==> src/rtl/common_pkg.sv <==
// Shared definitions for the load/store path: operand width and the
// RISC-V funct3 access-size encoding.
package common;

  localparam int OPERAND_WIDTH = 32;

  typedef enum logic [2:0] {
    SIZE_B    = 3'b000,
    SIZE_H    = 3'b001,
    SIZE_W    = 3'b010,
    SIZE_D    = 3'b011,
    SIZE_BU   = 3'b100,
    SIZE_HU   = 3'b101,
    SIZE_WU   = 3'b110,
    SIZE_RSVD = 3'b111
  } mem_size_e;

endpackage

==> src/rtl/lsu_align.sv <==
// Combinational lane steering for stores, lane selection plus sign/zero
// extension for loads, and the alignment/legality check for a request.
module lsu_align
  import common::*;
#(
  parameter int  XLEN = OPERAND_WIDTH,
  localparam int NB   = XLEN / 8,
  localparam int OB   = $clog2(NB)
) (
  input  mem_size_e         st_size,
  input  logic [OB-1:0]     st_offset,
  input  logic [XLEN-1:0]   st_wdata,
  output logic [NB-1:0]     st_be,
  output logic [XLEN-1:0]   st_data,
  output logic              st_illegal,
  input  mem_size_e         ld_size,
  input  logic [OB-1:0]     ld_offset,
  input  logic [XLEN-1:0]   ld_rdata,
  output logic [XLEN-1:0]   ld_data
);

  logic [NB-1:0]   be_base_s;
  logic [2:0]      off3_s;
  logic [XLEN-1:0] shifted_s;

  // Store path: replicate the datum over every lane of its width and build
  // the byte enables as the size mask moved to the addressed lane.
  always_comb begin
    be_base_s = {NB{1'b0}};
    st_data   = {XLEN{1'b0}};
    case (st_size)
      SIZE_B, SIZE_BU: begin
        be_base_s = NB'(1'b1);
        st_data   = {NB{st_wdata[7:0]}};
      end
      SIZE_H, SIZE_HU: begin
        be_base_s = NB'(2'b11);
        st_data   = {(NB / 2){st_wdata[15:0]}};
      end
      SIZE_W, SIZE_WU: begin
        be_base_s = NB'(4'hF);
        st_data   = {(XLEN / 32){st_wdata[31:0]}};
      end
      SIZE_D: begin
        be_base_s = {NB{1'b1}};
        st_data   = st_wdata;
      end
      default: begin
        be_base_s = {NB{1'b0}};
        st_data   = {XLEN{1'b0}};
      end
    endcase
    st_be = be_base_s << st_offset;
  end

  // Legality: natural alignment per size; doubleword and WU only exist on
  // a 64-bit datapath; the reserved encoding is always rejected.
  always_comb begin
    off3_s     = 3'(st_offset);
    st_illegal = 1'b0;
    case (st_size)
      SIZE_B, SIZE_BU: st_illegal = 1'b0;
      SIZE_H, SIZE_HU: st_illegal = off3_s[0];
      SIZE_W:          st_illegal = |off3_s[1:0];
      SIZE_WU:         st_illegal = (XLEN == 32) ? 1'b1 : |off3_s[1:0];
      SIZE_D:          st_illegal = (XLEN == 32) ? 1'b1 : |off3_s[2:0];
      default:         st_illegal = 1'b1;
    endcase
  end

  // Load path: bring the addressed lane down to bit 0, then extend.
  always_comb begin
    shifted_s = ld_rdata >> {ld_offset, 3'b000};
    ld_data   = {XLEN{1'b0}};
    case (ld_size)
      SIZE_B:  ld_data = XLEN'($signed(shifted_s[7:0]));
      SIZE_BU: ld_data = XLEN'(shifted_s[7:0]);
      SIZE_H:  ld_data = XLEN'($signed(shifted_s[15:0]));
      SIZE_HU: ld_data = XLEN'(shifted_s[15:0]);
      SIZE_W:  ld_data = XLEN'($signed(shifted_s[31:0]));
      SIZE_WU: ld_data = XLEN'(shifted_s[31:0]);
      SIZE_D:  ld_data = shifted_s;
      default: ld_data = {XLEN{1'b0}};
    endcase
  end

endmodule

==> src/rtl/lsu.sv <==
// Load/store unit: accepts one pipeline access at a time, drives a simple
// req/gnt + rvalid bus, and returns a single-cycle completion pulse with
// extended load data or an error code.
module lsu
  import common::*;
#(
  parameter int XLEN       = OPERAND_WIDTH,
  parameter int ADDR_WIDTH = 32,
  parameter int TIMEOUT    = 15
) (
  input  logic                  clk,
  input  logic                  rst,
  input  logic                  req_valid,
  output logic                  req_ready,
  input  logic                  req_write,
  input  logic [2:0]            req_size,
  input  logic [ADDR_WIDTH-1:0] req_addr,
  input  logic [XLEN-1:0]       req_wdata,
  output logic                  mem_req,
  output logic                  mem_we,
  output logic [XLEN/8-1:0]     mem_be,
  output logic [ADDR_WIDTH-1:0] mem_addr,
  output logic [XLEN-1:0]       mem_wdata,
  input  logic                  mem_gnt,
  input  logic                  mem_rvalid,
  input  logic [XLEN-1:0]       mem_rdata,
  output logic                  resp_valid,
  output logic [XLEN-1:0]       resp_rdata,
  output logic [1:0]            resp_err,
  output logic                  busy
);

  localparam int NB = XLEN / 8;
  localparam int OB = $clog2(NB);
  localparam int CW = $clog2(TIMEOUT + 1);

  if (!(XLEN == 32 || XLEN == 64)) begin : g_bad_xlen
    $error("lsu: XLEN must be 32 or 64");
  end
  if (TIMEOUT < 1) begin : g_bad_timeout
    $error("lsu: TIMEOUT must be at least 1");
  end

  typedef enum logic [1:0] {
    ST_IDLE = 2'b00,
    ST_REQ  = 2'b01,
    ST_WAIT = 2'b10,
    ST_RESP = 2'b11
  } state_e;

  state_e          state_r, state_n_s;
  logic [CW-1:0]   cnt_r;
  logic            cnt_last_s;
  logic            accept_s;
  logic            timeout_s;

  logic            write_r;
  mem_size_e       size_r;
  logic [OB-1:0]   offset_r;

  logic [NB-1:0]   st_be_s;
  logic [XLEN-1:0] st_data_s;
  logic            illegal_s;
  logic [XLEN-1:0] ld_data_s;

  logic                  req_ready_r;
  logic                  busy_r;
  logic                  mem_req_r;
  logic                  mem_we_r;
  logic [NB-1:0]         mem_be_r;
  logic [ADDR_WIDTH-1:0] mem_addr_r;
  logic [XLEN-1:0]       mem_wdata_r;
  logic                  resp_valid_r;
  logic [XLEN-1:0]       resp_rdata_r;
  logic [1:0]            resp_err_r;

  lsu_align #(.XLEN(XLEN)) u_align (
    .st_size    (mem_size_e'(req_size)),
    .st_offset  (req_addr[OB-1:0]),
    .st_wdata   (req_wdata),
    .st_be      (st_be_s),
    .st_data    (st_data_s),
    .st_illegal (illegal_s),
    .ld_size    (size_r),
    .ld_offset  (offset_r),
    .ld_rdata   (mem_rdata),
    .ld_data    (ld_data_s)
  );

  // The count for the current REQ/WAIT phase hits its limit this cycle.
  assign cnt_last_s = (cnt_r == CW'(TIMEOUT - 1));

  // Next-state decode; a grant or read data arriving together with the
  // last counted cycle takes priority over the timeout.
  always_comb begin
    state_n_s = state_r;
    accept_s  = 1'b0;
    timeout_s = 1'b0;
    case (state_r)
      ST_IDLE: begin
        if (req_valid) begin
          accept_s  = 1'b1;
          state_n_s = illegal_s ? ST_RESP : ST_REQ;
        end else begin
          state_n_s = ST_IDLE;
        end
      end
      ST_REQ: begin
        if (mem_gnt) begin
          state_n_s = write_r ? ST_RESP : ST_WAIT;
        end else if (cnt_last_s) begin
          state_n_s = ST_RESP;
          timeout_s = 1'b1;
        end else begin
          state_n_s = ST_REQ;
        end
      end
      ST_WAIT: begin
        if (mem_rvalid) begin
          state_n_s = ST_RESP;
        end else if (cnt_last_s) begin
          state_n_s = ST_RESP;
          timeout_s = 1'b1;
        end else begin
          state_n_s = ST_WAIT;
        end
      end
      ST_RESP: state_n_s = ST_IDLE;
      default: state_n_s = ST_IDLE;
    endcase
  end

  // State register and the status outputs that follow directly from it.
  always_ff @(posedge clk) begin
    if (rst) begin
      state_r      <= ST_IDLE;
      req_ready_r  <= 1'b1;
      busy_r       <= 1'b0;
      mem_req_r    <= 1'b0;
      resp_valid_r <= 1'b0;
    end else begin
      state_r      <= state_n_s;
      req_ready_r  <= (state_n_s == ST_IDLE);
      busy_r       <= (state_n_s != ST_IDLE);
      mem_req_r    <= (state_n_s == ST_REQ);
      resp_valid_r <= (state_n_s == ST_RESP);
    end
  end

  // Timeout counter; restarts on acceptance and again on grant so the
  // grant wait and the data wait each get the full budget.
  always_ff @(posedge clk) begin
    if (rst) begin
      cnt_r <= {CW{1'b0}};
    end else if (accept_s || (state_r == ST_REQ && mem_gnt)) begin
      cnt_r <= {CW{1'b0}};
    end else if (state_r == ST_REQ || state_r == ST_WAIT) begin
      cnt_r <= cnt_r + CW'(1);
    end else begin
      cnt_r <= cnt_r;
    end
  end

  // Latch the request and the steered bus fields; they stay frozen for the
  // whole REQ phase and are cleared once the bus phase ends.
  always_ff @(posedge clk) begin
    if (rst) begin
      write_r     <= 1'b0;
      size_r      <= SIZE_B;
      offset_r    <= {OB{1'b0}};
      mem_we_r    <= 1'b0;
      mem_be_r    <= {NB{1'b0}};
      mem_addr_r  <= {ADDR_WIDTH{1'b0}};
      mem_wdata_r <= {XLEN{1'b0}};
    end else if (accept_s) begin
      write_r     <= req_write;
      size_r      <= mem_size_e'(req_size);
      offset_r    <= req_addr[OB-1:0];
      mem_we_r    <= req_write & ~illegal_s;
      mem_be_r    <= illegal_s ? {NB{1'b0}} : st_be_s;
      mem_addr_r  <= illegal_s ? {ADDR_WIDTH{1'b0}}
                               : {req_addr[ADDR_WIDTH-1:OB], {OB{1'b0}}};
      mem_wdata_r <= (illegal_s || !req_write) ? {XLEN{1'b0}} : st_data_s;
    end else if (state_r == ST_REQ && state_n_s != ST_REQ) begin
      mem_we_r    <= 1'b0;
      mem_be_r    <= {NB{1'b0}};
      mem_addr_r  <= {ADDR_WIDTH{1'b0}};
      mem_wdata_r <= {XLEN{1'b0}};
    end else begin
      mem_we_r    <= mem_we_r;
    end
  end

  // Response payload: error bits and load data are only non-zero on the
  // cycle the completion pulse is shown.
  always_ff @(posedge clk) begin
    if (rst) begin
      resp_err_r   <= 2'b00;
      resp_rdata_r <= {XLEN{1'b0}};
    end else begin
      resp_err_r   <= {timeout_s, accept_s & illegal_s};
      resp_rdata_r <= (state_r == ST_WAIT && mem_rvalid) ? ld_data_s
                                                          : {XLEN{1'b0}};
    end
  end

  assign req_ready  = req_ready_r;
  assign busy       = busy_r;
  assign mem_req    = mem_req_r;
  assign mem_we     = mem_we_r;
  assign mem_be     = mem_be_r;
  assign mem_addr   = mem_addr_r;
  assign mem_wdata  = mem_wdata_r;
  assign resp_valid = resp_valid_r;
  assign resp_rdata = resp_rdata_r;
  assign resp_err   = resp_err_r;

endmodule

==> config.mk <==
export PLATFORM = asap7
export DESIGN_NAME = lsu
export DESIGN_NICKNAME = d
export VERILOG_FILES = /design/src/rtl/common_pkg.sv /design/src/rtl/lsu_align.sv /design/src/rtl/lsu.sv
export SDC_FILE = /design/constraint.sdc
export NUM_CORES = 1
export LEC_CHECK = 0
export BUFFER_PORTS_ARGS = -buffer_cell BUFx3_ASAP7_75t_R
export CAP_MARGIN = 5
export CORE_ASPECT_RATIO = 0.9
export CORE_UTILIZATION = 30
export CORNER = TC
export DETAILED_ROUTE_END_ITERATION = 16
export PLACE_DENSITY = 0.61
export SLEW_MARGIN = 40
export SYNTH_ARGS = -nofsm -noshare
export SYNTH_HDL_FRONTEND = slang
export SYNTH_HIERARCHICAL = 1
export SYNTH_MINIMUM_KEEP_SIZE = 0
export SYNTH_SLANG_ARGS = --single-unit
==> constraint.sdc <==
# times in ps, capacitances in fF
create_clock -name clk -period 600 [get_ports clk]
set_input_delay 90 -clock clk [delete_from_list [all_inputs] [get_ports clk]]
set_output_delay 90 -clock clk [all_outputs]
set_load 1 [all_outputs]
After elaboration in Yosys (flattened, before gate mapping)
Cells that the tools add are included.

word-level totals
  register bits after elaboration = 119
  input bits = 105
  output and inout port bits = 107
  word-level logic and storage cells = 89

operators by class
  add/subtract/negate cells = 1
  equal/unequal tests = 19
  shift-type cells = 2
  mux-type cells = 28
  bitwise logic cells = 4
  reduce and logical (&&, ||, !) cells = 20

operators with widths
  kind                                                                    count
  32-bit 2-to-1 mux                                                       5
  32-bit one-hot mux with 5 select lines                                  1
  32-bit one-hot mux with 3 select lines                                  1
  32-bit by 5-bit right shift with 32-bit output                          1
  3-bit equality test (second input constant)                             6
  3-bit by 2-bit equality test with 1-bit output (second input constant)  4
  4-bit 2-to-1 mux                                                        3
  4-bit one-hot mux with 3 select lines                                   1
  1-bit 2-to-1 mux                                                        10
  2-bit OR reduction                                                      5
  2-bit 2-to-1 mux                                                        4
  2-bit one-hot mux with 4 select lines                                   1
  2-bit equality test (second input constant)                             3
  3-bit by 1-bit equality test with 1-bit output (second input constant)  2
  3-bit logical NOT                                                       2
  3-bit OR reduction                                                      2
  4-bit by 1-bit adder with 4-bit output (second input constant)          1
  2-bit by 1-bit equality test with 1-bit output (second input constant)  2
  4-bit equality test (second input constant)                             1
  2-bit logical NOT                                                       2
  2-bit nonzero test                                                      2
  4-bit by 2-bit << shifter with 4-bit output                             1
  1-bit logical AND                                                       3
  1-bit logical OR                                                        3
  6 further kinds                                                         8

Longest topological paths before layout
Gate-level depths: netlist (run 1).

  depth after elaboration = 10
  gate-level depth with buffers = 9
  depth with buffers taken out = 7

Hierarchy
The synthesis (run 1) kept the hierarchy.

by module, submodules not included
  module     times used  cells an instance  area an instance (sq um)  sequential area each (sq um)
  lsu        1           416                58.495                    34.117
  lsu_align  1           237                21.666                    0.000

Least setup slack after synthesis (run 1)
OpenSTA, ideal clock, no wires.

  path type = input to register
  start = input req_size[0]
  end = register mem_wdata_r[10], in the netlist mem_wdata[10]
  setup time = 20.4 ps
  arrival = 311.2 ps
  required time = 579.6 ps
  setup slack = 268.3 ps
  cell stages on the path = 9
  path buffers = 2
  cell sequence = BUFx2 -> OR3x1 -> AO21x1 -> AND2x2 -> INVx1 -> AND4x2 -> AND2x4 -> BUFx6f -> AO32x1

between the ends
  cells in the longest elaborated chain, start to end = 9
  elaborated cells on any way between the ends = 21
  those cells by class = 7 x eq/ne; 7 x mux; 7 x reduce/logical

RTL lines
  what                                                                    RTL line         source
  start, declared                                                         lsu.sv:16        input logic [2:0] req_size,
  3-bit by 1-bit equality test with 1-bit output (tied with other cells)  lsu_align.sv:61  case (st_size)
  2-bit OR reduction                                                      lsu_align.sv:61
  1-bit one-hot mux with 3 select lines *                                 lsu_align.sv:61
  net illegal_s                                                           lsu.sv:63        logic illegal_s;
  2-bit 2-to-1 mux                                                        lsu.sv:103       state_n_s = illegal_s ? ST_RESP : ST_REQ;
  2-bit 2-to-1 mux                                                        lsu.sv:101       if (req_valid) begin
  2-bit one-hot mux with 4 select lines                                   lsu.sv:99        case (state_r)
  2-bit by 1-bit inequality test with 1-bit output                        lsu.sv:184       end else if (state_r == ST_REQ && state_n_s != ST_REQ) begin
  1-bit logical AND                                                       lsu.sv:184
  2-bit nonzero test (no source line)                                     --
  end signal, assigned                                                    lsu.sv:174       mem_wdata_r <= {XLEN{1'b0}};
  end signal, assigned                                                    lsu.sv:183       mem_wdata_r <= (illegal_s || !req_write) ? {XLEN{1'b0}} : st_data_s;
  end signal, assigned                                                    lsu.sv:188       mem_wdata_r <= {XLEN{1'b0}};
  end, declared                                                           lsu.sv:72        logic [XLEN-1:0] mem_wdata_r;

The timed path passes the listed nets; every way through them passes the cells marked *.
A chain may end at the register's enable or synchronous reset.

Worst setup path in the final report (run 1)
  start = register offset_r[0]
  end = register resp_rdata_r[29], in the netlist resp_rdata[29]

between the ends
  cells in the longest elaborated chain, start to end = 2

RTL lines
  what                                            RTL line         source
  start, declared                                 lsu.sv:59        logic [OB-1:0] offset_r;
  start signal, assigned                          lsu.sv:170       offset_r <= {OB{1'b0}};
  start signal, assigned                          lsu.sv:178       offset_r <= req_addr[OB-1:0];
  32-bit by 5-bit right shift with 32-bit output  lsu_align.sv:73  shifted_s = ld_rdata >> {ld_offset, 3'b000};
  32-bit one-hot mux with 5 select lines          lsu_align.sv:75  case (ld_size)
  net ld_data_s[29]                               lsu.sv:64        logic [XLEN-1:0] ld_data_s;
  end signal, assigned                            lsu.sv:199       resp_rdata_r <= {XLEN{1'b0}};
  end signal, assigned                            lsu.sv:202       resp_rdata_r <= (state_r == ST_WAIT && mem_rvalid) ? ld_data_s
  end, declared                                   lsu.sv:74        logic [XLEN-1:0] resp_rdata_r;

The timed path passes the listed nets, and every way through them passes these cells.

==> results of run 1 <==
==> kinds of logic (layout without fill, tap and decap cells) <==
logic type / after synthesis / after routing / synth area share (%)
AO/OA/AOI/OAI: 189 / 189 / 25.37
XOR/XNOR: 3 / 3 / 0.6002
buffers and inverters: 173 / 376 / 12.35
flip-flops: 117 / 117 / 42.56
other: 1 / 2 / 0.05457
AND/OR/NAND/NOR: 170 / 170 / 19.06
==> state kept, by name, summed over array words and instances, names as in the netlist <==
| signal | flops |
|---|---|
| mem_be | 4 |
| mem_we | 1 |
| resp_rdata | 32 |
| mem_addr | 30 |
| state_r | 2 |
| busy | 1 |
| resp_valid | 1 |
| size_r | 3 |
| mem_req | 1 |
| req_ready | 1 |
| resp_err | 2 |
| write_r | 1 |
| cnt_r | 4 |
| mem_wdata | 32 |
| offset_r | 2 |
==> how the worst min path moves through the flow <==
stage	cells after the start	slack, ps	endpoint
floorplan	2	66	cnt_r[2]
CTS	2	21	busy
global placement	2	67	mem_addr[11]
detailed placement	2	67	mem_addr[30]
finish	2	24	mem_addr[29]
global route	2	18	mem_addr[13]
==> through the flow <==
stage / hold WS, ps / worst slack [ps]
3_5_place_dp: 67.48 / 190.5
4_1_cts: 21.22 / 240.9
2_1_floorplan: 66.41 / 268.3
3_3_place_gp: 67.00 / 190.1
6_report: 23.65 / 242.2
5_1_grt: 18.24 / 231.9
==> cell type report <==
| cell class | instances | area [sq um] |
|---|---|---|
| clock inverters | 6 | 0.5686 |
| repair buffers | 220 | 20.12 |
| multi-input cells | 362 | 36.10 |
| inverters | 125 | 5.555 |
| flip-flops and latches | 117 | 34.12 |
| fillers | 1299 | 159.0 |
| well taps | 114 | 3.324 |
| clock buffers | 25 | 5.395 |
| tie cells | 2 | 0.08748 |
==> power by group <==
group	switching [W]	internal [W]	total, W
Sequential	0.00000503	0.000248	0.000253
Clock	0.000104	0.000193	0.000297
Combinational	0.0000624	0.0000785	0.000141
==> per-layer routing <==
metal  routed length (um)  vias up  part of all wire (%)
M1                      -     2591                     -
M2                    858     3459                    40
M3                    830      446                    39
M4                    323      105                    15
M5                    108        0                   5.1
M6                      0        0                     0
M7                      0        -                     0
==> synth_stat cells <==
master and count:
AND5x1 1, INVx1 122, NAND2x2 1, BUFx4f 2
NAND2x1 7, OAI21x1 2, OR3x1 21, AND3x1 24
TIELOx1 1, AND2x4 3, AO31x2 1, AO21x2 1
INVx2 1, OA21x2 12, AND4x1 2, OA211x2 24
AOI211x1 1, INVx4 1, AO32x1 66, OR2x2 12
NOR2x1 4, INVx3 1, BUFx6f 10, DFFHQNx1 117
AND4x2 1, OR3x2 1, AOI21x1 6, AO22x1 8
BUFx2 34, OA31x2 1, XNOR2x2 3, BUFx3 2
AO21x1 66, AO32x2 1, AND2x2 92, NOR3x1 1
==> results.txt, run 1 <==
Post-placement cell count = 938
Final setup vio count = 0
DP Wirelength = 1573 um
Max Freq = 2.795 GHz
Max-cap violations = 0
Placed cell area = 98.72 sq um
Critical path depth = 7
DRC Markers = 0
Largest net degree at the start of global routing = 80
Routed Wire Length = 2121 um
Most frequent cells in the layout = BUFx3 (212), INVx1 (122), DFFHQNx1 (117)
Post-Syn Area = 80.16 sq um
Core Area = 264.3 sq um
Synthesized area per cell = 0.1228 sq um
Port bufs = 209
Final Skew = 4.685 ps
DIE AREA = 336.7 sq um
Routability congestion estimate = 0.5539
Worst EP arrival = 435 ps
Crit path max-delay family = buffers and inverters
Global route hottest layer = M2
LEAKAGE = 108.5 nW
End of the worst register-to-register path = resp_rdata[29]
CP Data Required Time = 677 ps
Ratio of cells with drive above 1 in the final layout = 47.49%
Antenna viol nets, final = 0
Hold wc startpoint = req_addr[29]
Commonest non-fill, non-tap cell in the layout = BUFx3
Drt initial violations = 198
Setup crit start kind = register
TritonCTS sink count = 117
Yosys top cell area share = 42.56%
Final nets = 950
CTS root buffer = BUFx4
Die height = 17.51 um
Slew margin rel. = 43.16%
Via count = 6,601
Synth top area cells = DFFHQNx1 (43%), AND2x2 (10%), AO32x1 (9.6%), AO21x1 (7.2%), INVx1 (6.7%)
Setup TNS = 0 ps
CP Buf/Inv Count = 3
Pins Over Slew Limit = 0
Ports = 212
Num CTS Buffers = 17
Slowest stage delay, CP = 81 ps
Pwr dens = 6570 mW/mm^2
Layout Utilization = 39.83%
Routed len/inst = 2.184 um
Worst Setup End Kind = register
# Post-CTS Setup Buffers = 0
Setup CP Type = reg2reg
CP Max Fanout = 31
Seq/Total Area, Yosys = 42.56%
Ys Warns = 33
Cell row count = 57
Clock slew at reported path FFs = 16 ps
R2R cell count = 7
N_diodes = 0
End of the critical path = resp_rdata[29]
Synth Instances = 653
Die W = 19.23 um
Number of global-route vias before repair = 5,991
Worst setup startpoint = offset_r[0]
Global-route wire length before repair = 3145 um
GRT Residual Overflow = 0
M4 Resource Use GR = 5.215%
Synth unique cells = 36
Total Routing Usage GR = 7.514%
M3 Usage GRT = 11.96%
CTS tree = built
Status = completed
Min Tclk post-route = 357.8 ps
Tightest Pin Transition = 181.9 ps
Final period utilization = 59.64%
Non-Filler Instances = 971
Worst-path cell chain = INVx1 -> INVx2 -> BUFx3 -> AO21x1 -> OA211x2 -> OR3x2 -> AND2x2
Clock buffer depth = 2
Cts-stage hold buffer count = 0
Via/cell ratio = 6.798
Total iterations of the first detailed-routing run = 4
Final hold vios = 0
FF-to-FF setup slack = 242 ps
Final Instance Area = 105.3 sq um
Tot Pwr = 0.0006916 W
Maximum vdd drop = 2088 uV
GR Util M2 = 17.66%
Critical Path Slowest Stage Cell = INVx1
Post-CTS resize count = 0
Seq cells post-synth = 117
Worst-skew pair later-pin latency = 83 ps
Unrepaired setup endpoints after global routing = false
Synthesis-to-layout area growth = 31.32%
Initial Utilization = 30.33%
Critical R2R Launch = offset_r[0]
H-Tree Depth = 4
Min-delay worst type = in2reg
Synth area leader = DFFHQNx1
Note: power is estimated with default switching activity, not from simulation.
==> run 2, diff against run 1 <==
--- a/config.mk
+++ b/config.mk
@@ -5,13 +5,14 @@
 export SDC_FILE = /design/constraint.sdc
 export NUM_CORES = 1
 export LEC_CHECK = 0
+export ABC_AREA = 1
 export BUFFER_PORTS_ARGS = -buffer_cell BUFx3_ASAP7_75t_R
 export CAP_MARGIN = 5
 export CORE_ASPECT_RATIO = 0.9
 export CORE_UTILIZATION = 30
 export CORNER = TC
 export DETAILED_ROUTE_END_ITERATION = 16
-export PLACE_DENSITY = 0.61
+export PLACE_DENSITY = 0.62
 export SLEW_MARGIN = 40
 export SYNTH_ARGS = -nofsm -noshare
 export SYNTH_HDL_FRONTEND = slang
==> constraint.sdc (replaced) <==
# times in ps, capacitances in fF
create_clock -name clk -period 300 [get_ports clk]
set_input_delay 45 -clock clk [delete_from_list [all_inputs] [get_ports clk]]
set_output_delay 45 -clock clk [all_outputs]
set_load 1 [all_outputs]
==> results.txt, run 2 <==
Seq/Total Area, Yosys = 33.77% (-8.8 points)
Global route hottest layer = M2
# fillers = 1,735 (+34%)
Hold Slack = 7.482 ps (-16.17 ps)
Crit path max-delay family = buffers and inverters
Ys flop type = DFFHQNx1
CP Max Fanout = 35 (+13%)
Yosys top cell area share = 33.77% (-8.8 points)
Setup TNS = 0 ps (unchanged)
Synth Instances = 902 (+38%)
Post-Syn Area = 101.0 sq um (+26%)
Seq cells post-synth = 117 (unchanged)
Post-synth ARST share = 0% (unchanged)
Total iterations of the first detailed-routing run = 4 (unchanged)
CTS root buffer = BUFx4
CTS tree = built
M3 Usage GRT = 12.12% (+0.16 points)
Number of global-route vias before repair = 7,357 (+23%)
Ratio of cells with drive above 1 in the final layout = 34.45% (-13 points)
Core Area = 333.1 sq um (+26%)
CP Data Required Time = 369 ps (-307 ps)
Non-Filler Instances = 1,289 (+33%)
Die height = 19.41 um (+11%)
Routed len/inst = 1.861 um (-15%)
Final hold vios = 0 (unchanged)
Setup crit start kind = register
Setup CP Type = reg2reg
Synth area leader = DFFHQNx1
Maximum vdd drop = 3423 uV (+64%)
Pins Over Slew Limit = 0 (unchanged)
Port bufs = 209 (unchanged)
H-Tree Depth = 4 (unchanged)
Routed Wire Length = 2399 um (+13%)
N_diodes = 0 (unchanged)
Clock slew at reported path FFs = 15 ps (about the same)
Ports = 212 (unchanged)
Max Freq = 3.676 GHz (+32%)
Unrepaired setup endpoints after global routing = false
Via/cell ratio = 5.953 (-12%)
Tightest Pin Transition = 127.7 ps (-54.21 ps)
Worst-path cell chain = INVx1 -> NOR2x2 -> AOI21x1 -> BUFx6f -> NAND2x1 -> AOI21x1
Critical Path Slowest Stage Cell = DFFHQNx1
Worst EP arrival = 341 ps (-93 ps)
Final Instance Area = 132.1 sq um (+25%)
Status = completed
CP most frequent cell = AOI21x1
Post-placement cell count = 1,210 (+29%)
Worst Setup End Kind = register
Cell row count = 64 (+12%)
Clock buffer depth = 2 (unchanged)
Layout Utilization = 39.66% (-0.17 points)
Max-cap violations = 0 (unchanged)
Slew margin rel. = 60.10% (+17 points)
Final period utilization = 90.67% (+31 points)
FF-to-FF setup slack = 28 ps (-214 ps)
M4 Resource Use GR = 3.685% (-1.5 points)
Synth top cells by count = INVx1 (228), NAND2x1 (127), DFFHQNx1 (117)
DIE AREA = 414.2 sq um (+23%)
Worst-skew pair later-pin latency = 85 ps (+2 ps)
Ys Warns = 33 (unchanged)
Most frequent cells in the layout = INVx1 (227), BUFx3 (221), NAND2x1 (127)
Slowest stage delay, CP = 73 ps (-7 ps)
GRT Residual Overflow = 0 (unchanged)
Pwr dens = 11,700 mW/mm^2 (+78%)
CP Buf/Inv Count = 2 (-1)
Global-route wire length before repair = 3760 um (+20%)
Synthesized area per cell = 0.1120 sq um (-8.8%)
Synth unique cells = 29 (-19%)
Placed cell area = 121.1 sq um (+23%)
Final setup vio count = 0 (unchanged)
Commonest non-fill, non-tap cell in the layout = INVx1
Total Routing Usage GR = 7.184% (-0.33 points)
Initial Utilization = 30.33% (about the same)
Final Skew = 4.866 ps (+0.1805 ps)
Final nets = 1,253 (+32%)
Synth top area cells = DFFHQNx1 (34%), AOI21x1 (13%), NAND2x1 (11%), INVx1 (9.9%), OR3x1 (6.1%)
Num CTS Buffers = 17 (unchanged)
Min Tclk post-route = 272.0 ps (-85.83 ps)
Via count = 7,673 (+16%)
DP Wirelength = 1854 um (+18%)
LEAKAGE = 128.0 nW (+18%)
Routability congestion estimate = 0.5634 (+1.7%)
GR Util M2 = 16.46% (-1.2 points)
Drt initial violations = 100 (-49%)
Synthesis-to-layout area growth = 30.77%
DRC Markers = 0 (unchanged)
Min-delay worst type = in2reg
TritonCTS sink count = 117 (unchanged)
Top-count cell post-synth = INVx1
Die W = 21.34 um (+11%)
Multi-input gate area = 52.20 sq um (+45%)
Largest net degree at the start of global routing = 77 (-3.8%)
Antenna viol nets, final = 0 (unchanged)
FF+latch area = 34.12 sq um (unchanged)
==> run 2: cell count changes after synthesis, sizes merged, moves of 25 or more <==
cell / before / now
OR3: 22 / 71
INV: 125 / 232
NOR2: 4 / 29
AO21: 67 / 10
OAI21: 2 / 45
AND2: 95 / 51
AO32: 67 / 0
AOI21: 6 / 110
NAND2: 8 / 128
==> run 2: routing by layer <==
layer  share of wire (%)  wire length (um)
M4                   9.5               228
M2                    42              1000
M3                    42              1006
M7                     0                 0
M6                     0                 0
M5                   6.8               163
==> run 2: path summary, 6_finish.rpt <==
| check | startpoint | endpoint | depth (start not counted) |
|---|---|---|---|
| max reg2reg | state_r[1] | mem_be[0] | 6 |
| min | req_size[1] | size_r[1] | 3 |
| max | state_r[1] | mem_be[0] | 6 |
| min reg2reg | write_r | write_r | 1 |
==> run 2: cell families (layout without fill, tap and decap cells) <==
family	Yosys count	after routing	share of synthesized area [%]
other	1	2	0.04330
AOI/OAI and AO/OA	194	194	22.04
DFF	117	117	33.77
xor gates and xnor gates	1	1	0.1588
buffers and inverters	283	541	14.52
and+or+nand+nor	306	306	29.47
==> run 2: area by class of cell <==
type | instances | area share (%)
repair buffers | 277 | 18.82
multi-input cells | 501 | 39.51
inverters | 232 | 7.759
clock inverters | 7 | 0.7063
flip-flops and latches | 117 | 25.83
well taps | 128 | 2.825
clock buffers | 25 | 4.492
tie cells | 2 | 0.06622
==> run 2: power breakdown <==
group | switching (W) | internal (W) | leakage [nW] | total [W]
registers | 0.00000915 | 0.000496 | 25.8 | 0.000505
clock network | 0.000223 | 0.000435 | 10.0 | 0.000658
logic | 0.000225 | 0.000158 | 92.2 | 0.000383
==> run 2: through the flow <==
| stage | setup WS [ps] | power, W |
|---|---|---|
| 6_report | 27.98 | 0.001546 |
| 5_1_grt | 13.63 | 0.001595 |
| 4_1_cts | 30.50 | 0.001555 |
| 3_5_place_dp | 29.64 | 0.0008923 |
| 3_3_place_gp | 30.13 | 0.0008916 |
| 2_1_floorplan | 5.544 | 0.0008103 |
==> run 2: timing repair <==
action,in CTS,in global routing
resized for setup,0,0
endpoints found under the hold margin,39,4
hold buffers,41,4
setup buffers,0,0
==> run 2: worst min-delay path, stage by stage <==
cell	delay, ps
BUFx3	18
OA21x2	25
OA21x2	15
==> run 3, diff against run 2 <==
--- a/config.mk
+++ b/config.mk
@@ -12,7 +12,6 @@
 export CORE_UTILIZATION = 30
 export CORNER = TC
 export DETAILED_ROUTE_END_ITERATION = 16
-export PLACE_DENSITY = 0.62
 export SLEW_MARGIN = 40
 export SYNTH_ARGS = -nofsm -noshare
 export SYNTH_HDL_FRONTEND = slang
==> results.txt, run 3 (synthesis gave the netlist of run 2 again) <==
Status = completed
Clock buffer depth = 2 (unchanged)
Pins Over Slew Limit = 0 (unchanged)
Via/cell ratio = 5.960 (+0.13%)
Core Area = 333.1 sq um (unchanged)
CP Data Required Time = 371 ps (+2 ps)
Setup CP Type = reg2reg
Tot Pwr = 0.001523 W (-1.4%)
Hold EP = resp_rdata[2]
Min Tclk post-route = 278.5 ps (+6.514 ps)
Slew margin rel. = 47.39% (-13 points)
Setup crit start kind = register
Worst Setup Slack, final = 21.47 ps (-6.514 ps)
CP Max Fanout = 39 (+11%)
GRT Residual Overflow = 0 (unchanged)
Synthesis-to-layout area growth = 29.66%
Clock slew at reported path FFs = 14 ps (about the same)
Hold wc startpoint = mem_rdata[2]
CTS tree = built
R2R cell count = 7 (+1)
Commonest non-fill, non-tap cell in the layout = INVx1
Min-delay worst type = in2reg
Port bufs = 209 (unchanged)
Routability congestion estimate = 0.5651 (+0.30%)
Post-Place Worst Slack = 28.57 ps (-1.077 ps)
Worst Setup End Kind = register
Total Routing Usage GR = 7.182% (about the same)
Die height = 19.41 um (unchanged)
Most frequent cells in the layout = INVx1 (226), BUFx3 (223), NAND2x1 (127)
Final Skew = 5.369 ps (+0.5035 ps)
Final nets = 1,249 (-0.32%)
CTS root buffer = BUFx4
Routed len/inst = 1.860 um (about the same)
Via count = 7,659 (-0.18%)
Antenna viol nets, final = 0 (unchanged)
DRC Markers = 0 (unchanged)
Final setup vio count = 0 (unchanged)
H-Tree Depth = 4 (unchanged)
Max-cap violations = 0 (unchanged)
Multi-input gate area = 52.20 sq um (unchanged)
DP Wirelength = 1844 um (-0.56%)
Largest net degree at the start of global routing = 77 (unchanged)
Total iterations of the first detailed-routing run = 2 (-2)
Cell row count = 64 (unchanged)
Num CTS Buffers = 17 (unchanged)
Hold depth = 4 (+1)
Die W = 21.34 um (unchanged)
End of the worst register-to-register path = mem_addr[29]
Initial Utilization = 30.33% (unchanged)
Ratio of cells with drive above 1 in the final layout = 34.49% (about the same)
N_diodes = 0 (unchanged)
TritonCTS sink count = 117 (unchanged)
Drt initial violations = 116 (+16%)
Final period utilization = 92.84% (+2.2 points)
Maximum vdd drop = 3589 uV (+4.8%)
FF-to-FF setup slack = 21 ps (-7 ps)
Global-route wire length before repair = 3769 um (+0.24%)
Final hold vios = 0 (unchanged)
Worst-skew pair later-pin latency = 84 ps (about the same)
Tightest Pin Transition = 168.3 ps (+40.65 ps)
Ports = 212 (unchanged)
# fillers = 1,706 (-1.7%)
Unrepaired setup endpoints after global routing = false
Worst EP arrival = 350 ps (+8 ps)
Pwr dens = 11,630 mW/mm^2 (-0.60%)
FF+latch area = 34.15 sq um (about the same)
Max Freq = 3.590 GHz (-2.3%)
Number of global-route vias before repair = 7,395 (+0.52%)
Routed Wire Length = 2390 um (-0.38%)
DIE AREA = 414.2 sq um (unchanged)
Critical R2R Launch = state_r[1]
LEAKAGE = 126.4 nW (-1.3%)
Setup TNS = 0 ps (unchanged)
## run 3: cell types whose count changed in the layout (fill, tap and decap cells not counted), sizes merged
cell,delta
BUF,-5
INV,+1
## run 3: where the power goes
part	internal [W]	leakage (nW)	switching [W]
clock	0.000415	9.61	0.000223
combinational	0.000155	90.9	0.000227
sequential	0.000496	25.9	0.00000849
## run 3: how the worst max path moves through the flow
stage / startpoint / endpoint / slack, ps / depth (start not counted)
final: state_r[1] / mem_addr[29] / 21 / 7
after global routing: cnt_r[1] / mem_addr[29] / 5 / 8
after CTS: state_r[0] / mem_addr[29] / 20 / 7
after detailed placement: state_r[0] / resp_valid / 29 / 7
after global placement: state_r[0] / mem_addr[25] / 28 / 6
after floorplan: req_size[1] / mem_wdata[2] / 6 / 9
## run 3: metal layers
layer / GRT usage (%) / routed length (um)
M2: 16.11 / 986
M3: 12.86 / 1053
M4: 3.235 / 201
M5: 3.213 / 148
M6: 0 / 0
M7: 0 / 0
## run 3: what timing repair did
item | in CTS | in global routing
hold buffers | 40 | 1
setup buffers | 0 | 1
gates resized for setup | 0 | 5
hold endpoints to repair | 40 | 1
endpoints found under the setup margin | 0 | 1
## run 3: layout make-up
| cell class | instances | share of cell area (%) |
|---|---|---|
| tie cells | 2 | 0.06679 |
| clock inverters | 8 | 0.7569 |
| multi-input cells | 501 | 39.85 |
| flip-flops and latches | 117 | 26.07 |
| clock buffers | 24 | 4.308 |
| inverters | 232 | 7.836 |
| well taps | 128 | 2.850 |
| repair buffers | 273 | 18.27 |
## run 3: critical path, cell delays in order, from the launching register on
cell	delay [ps]
DFFHQNx2	76
NAND3x2	24
INVx2	22
AOI21x1	27
BUFx10	39
NAND2x1	19
AOI21x1	14
BUFx2	21
## run 3: metrics by stage
step	std cells	area (sq um)	hold slack [ps]	utilization, %
after floorplan	903	101.1	53.51	-
after global routing	1285	131.0	2.241	39.32
after detailed placement	1211	121.2	55.39	36.38
after global placement	1211	121.2	55.28	36.38
after CTS	1283	130.7	1.628	39.24
final	1285	131.0	5.958	39.32
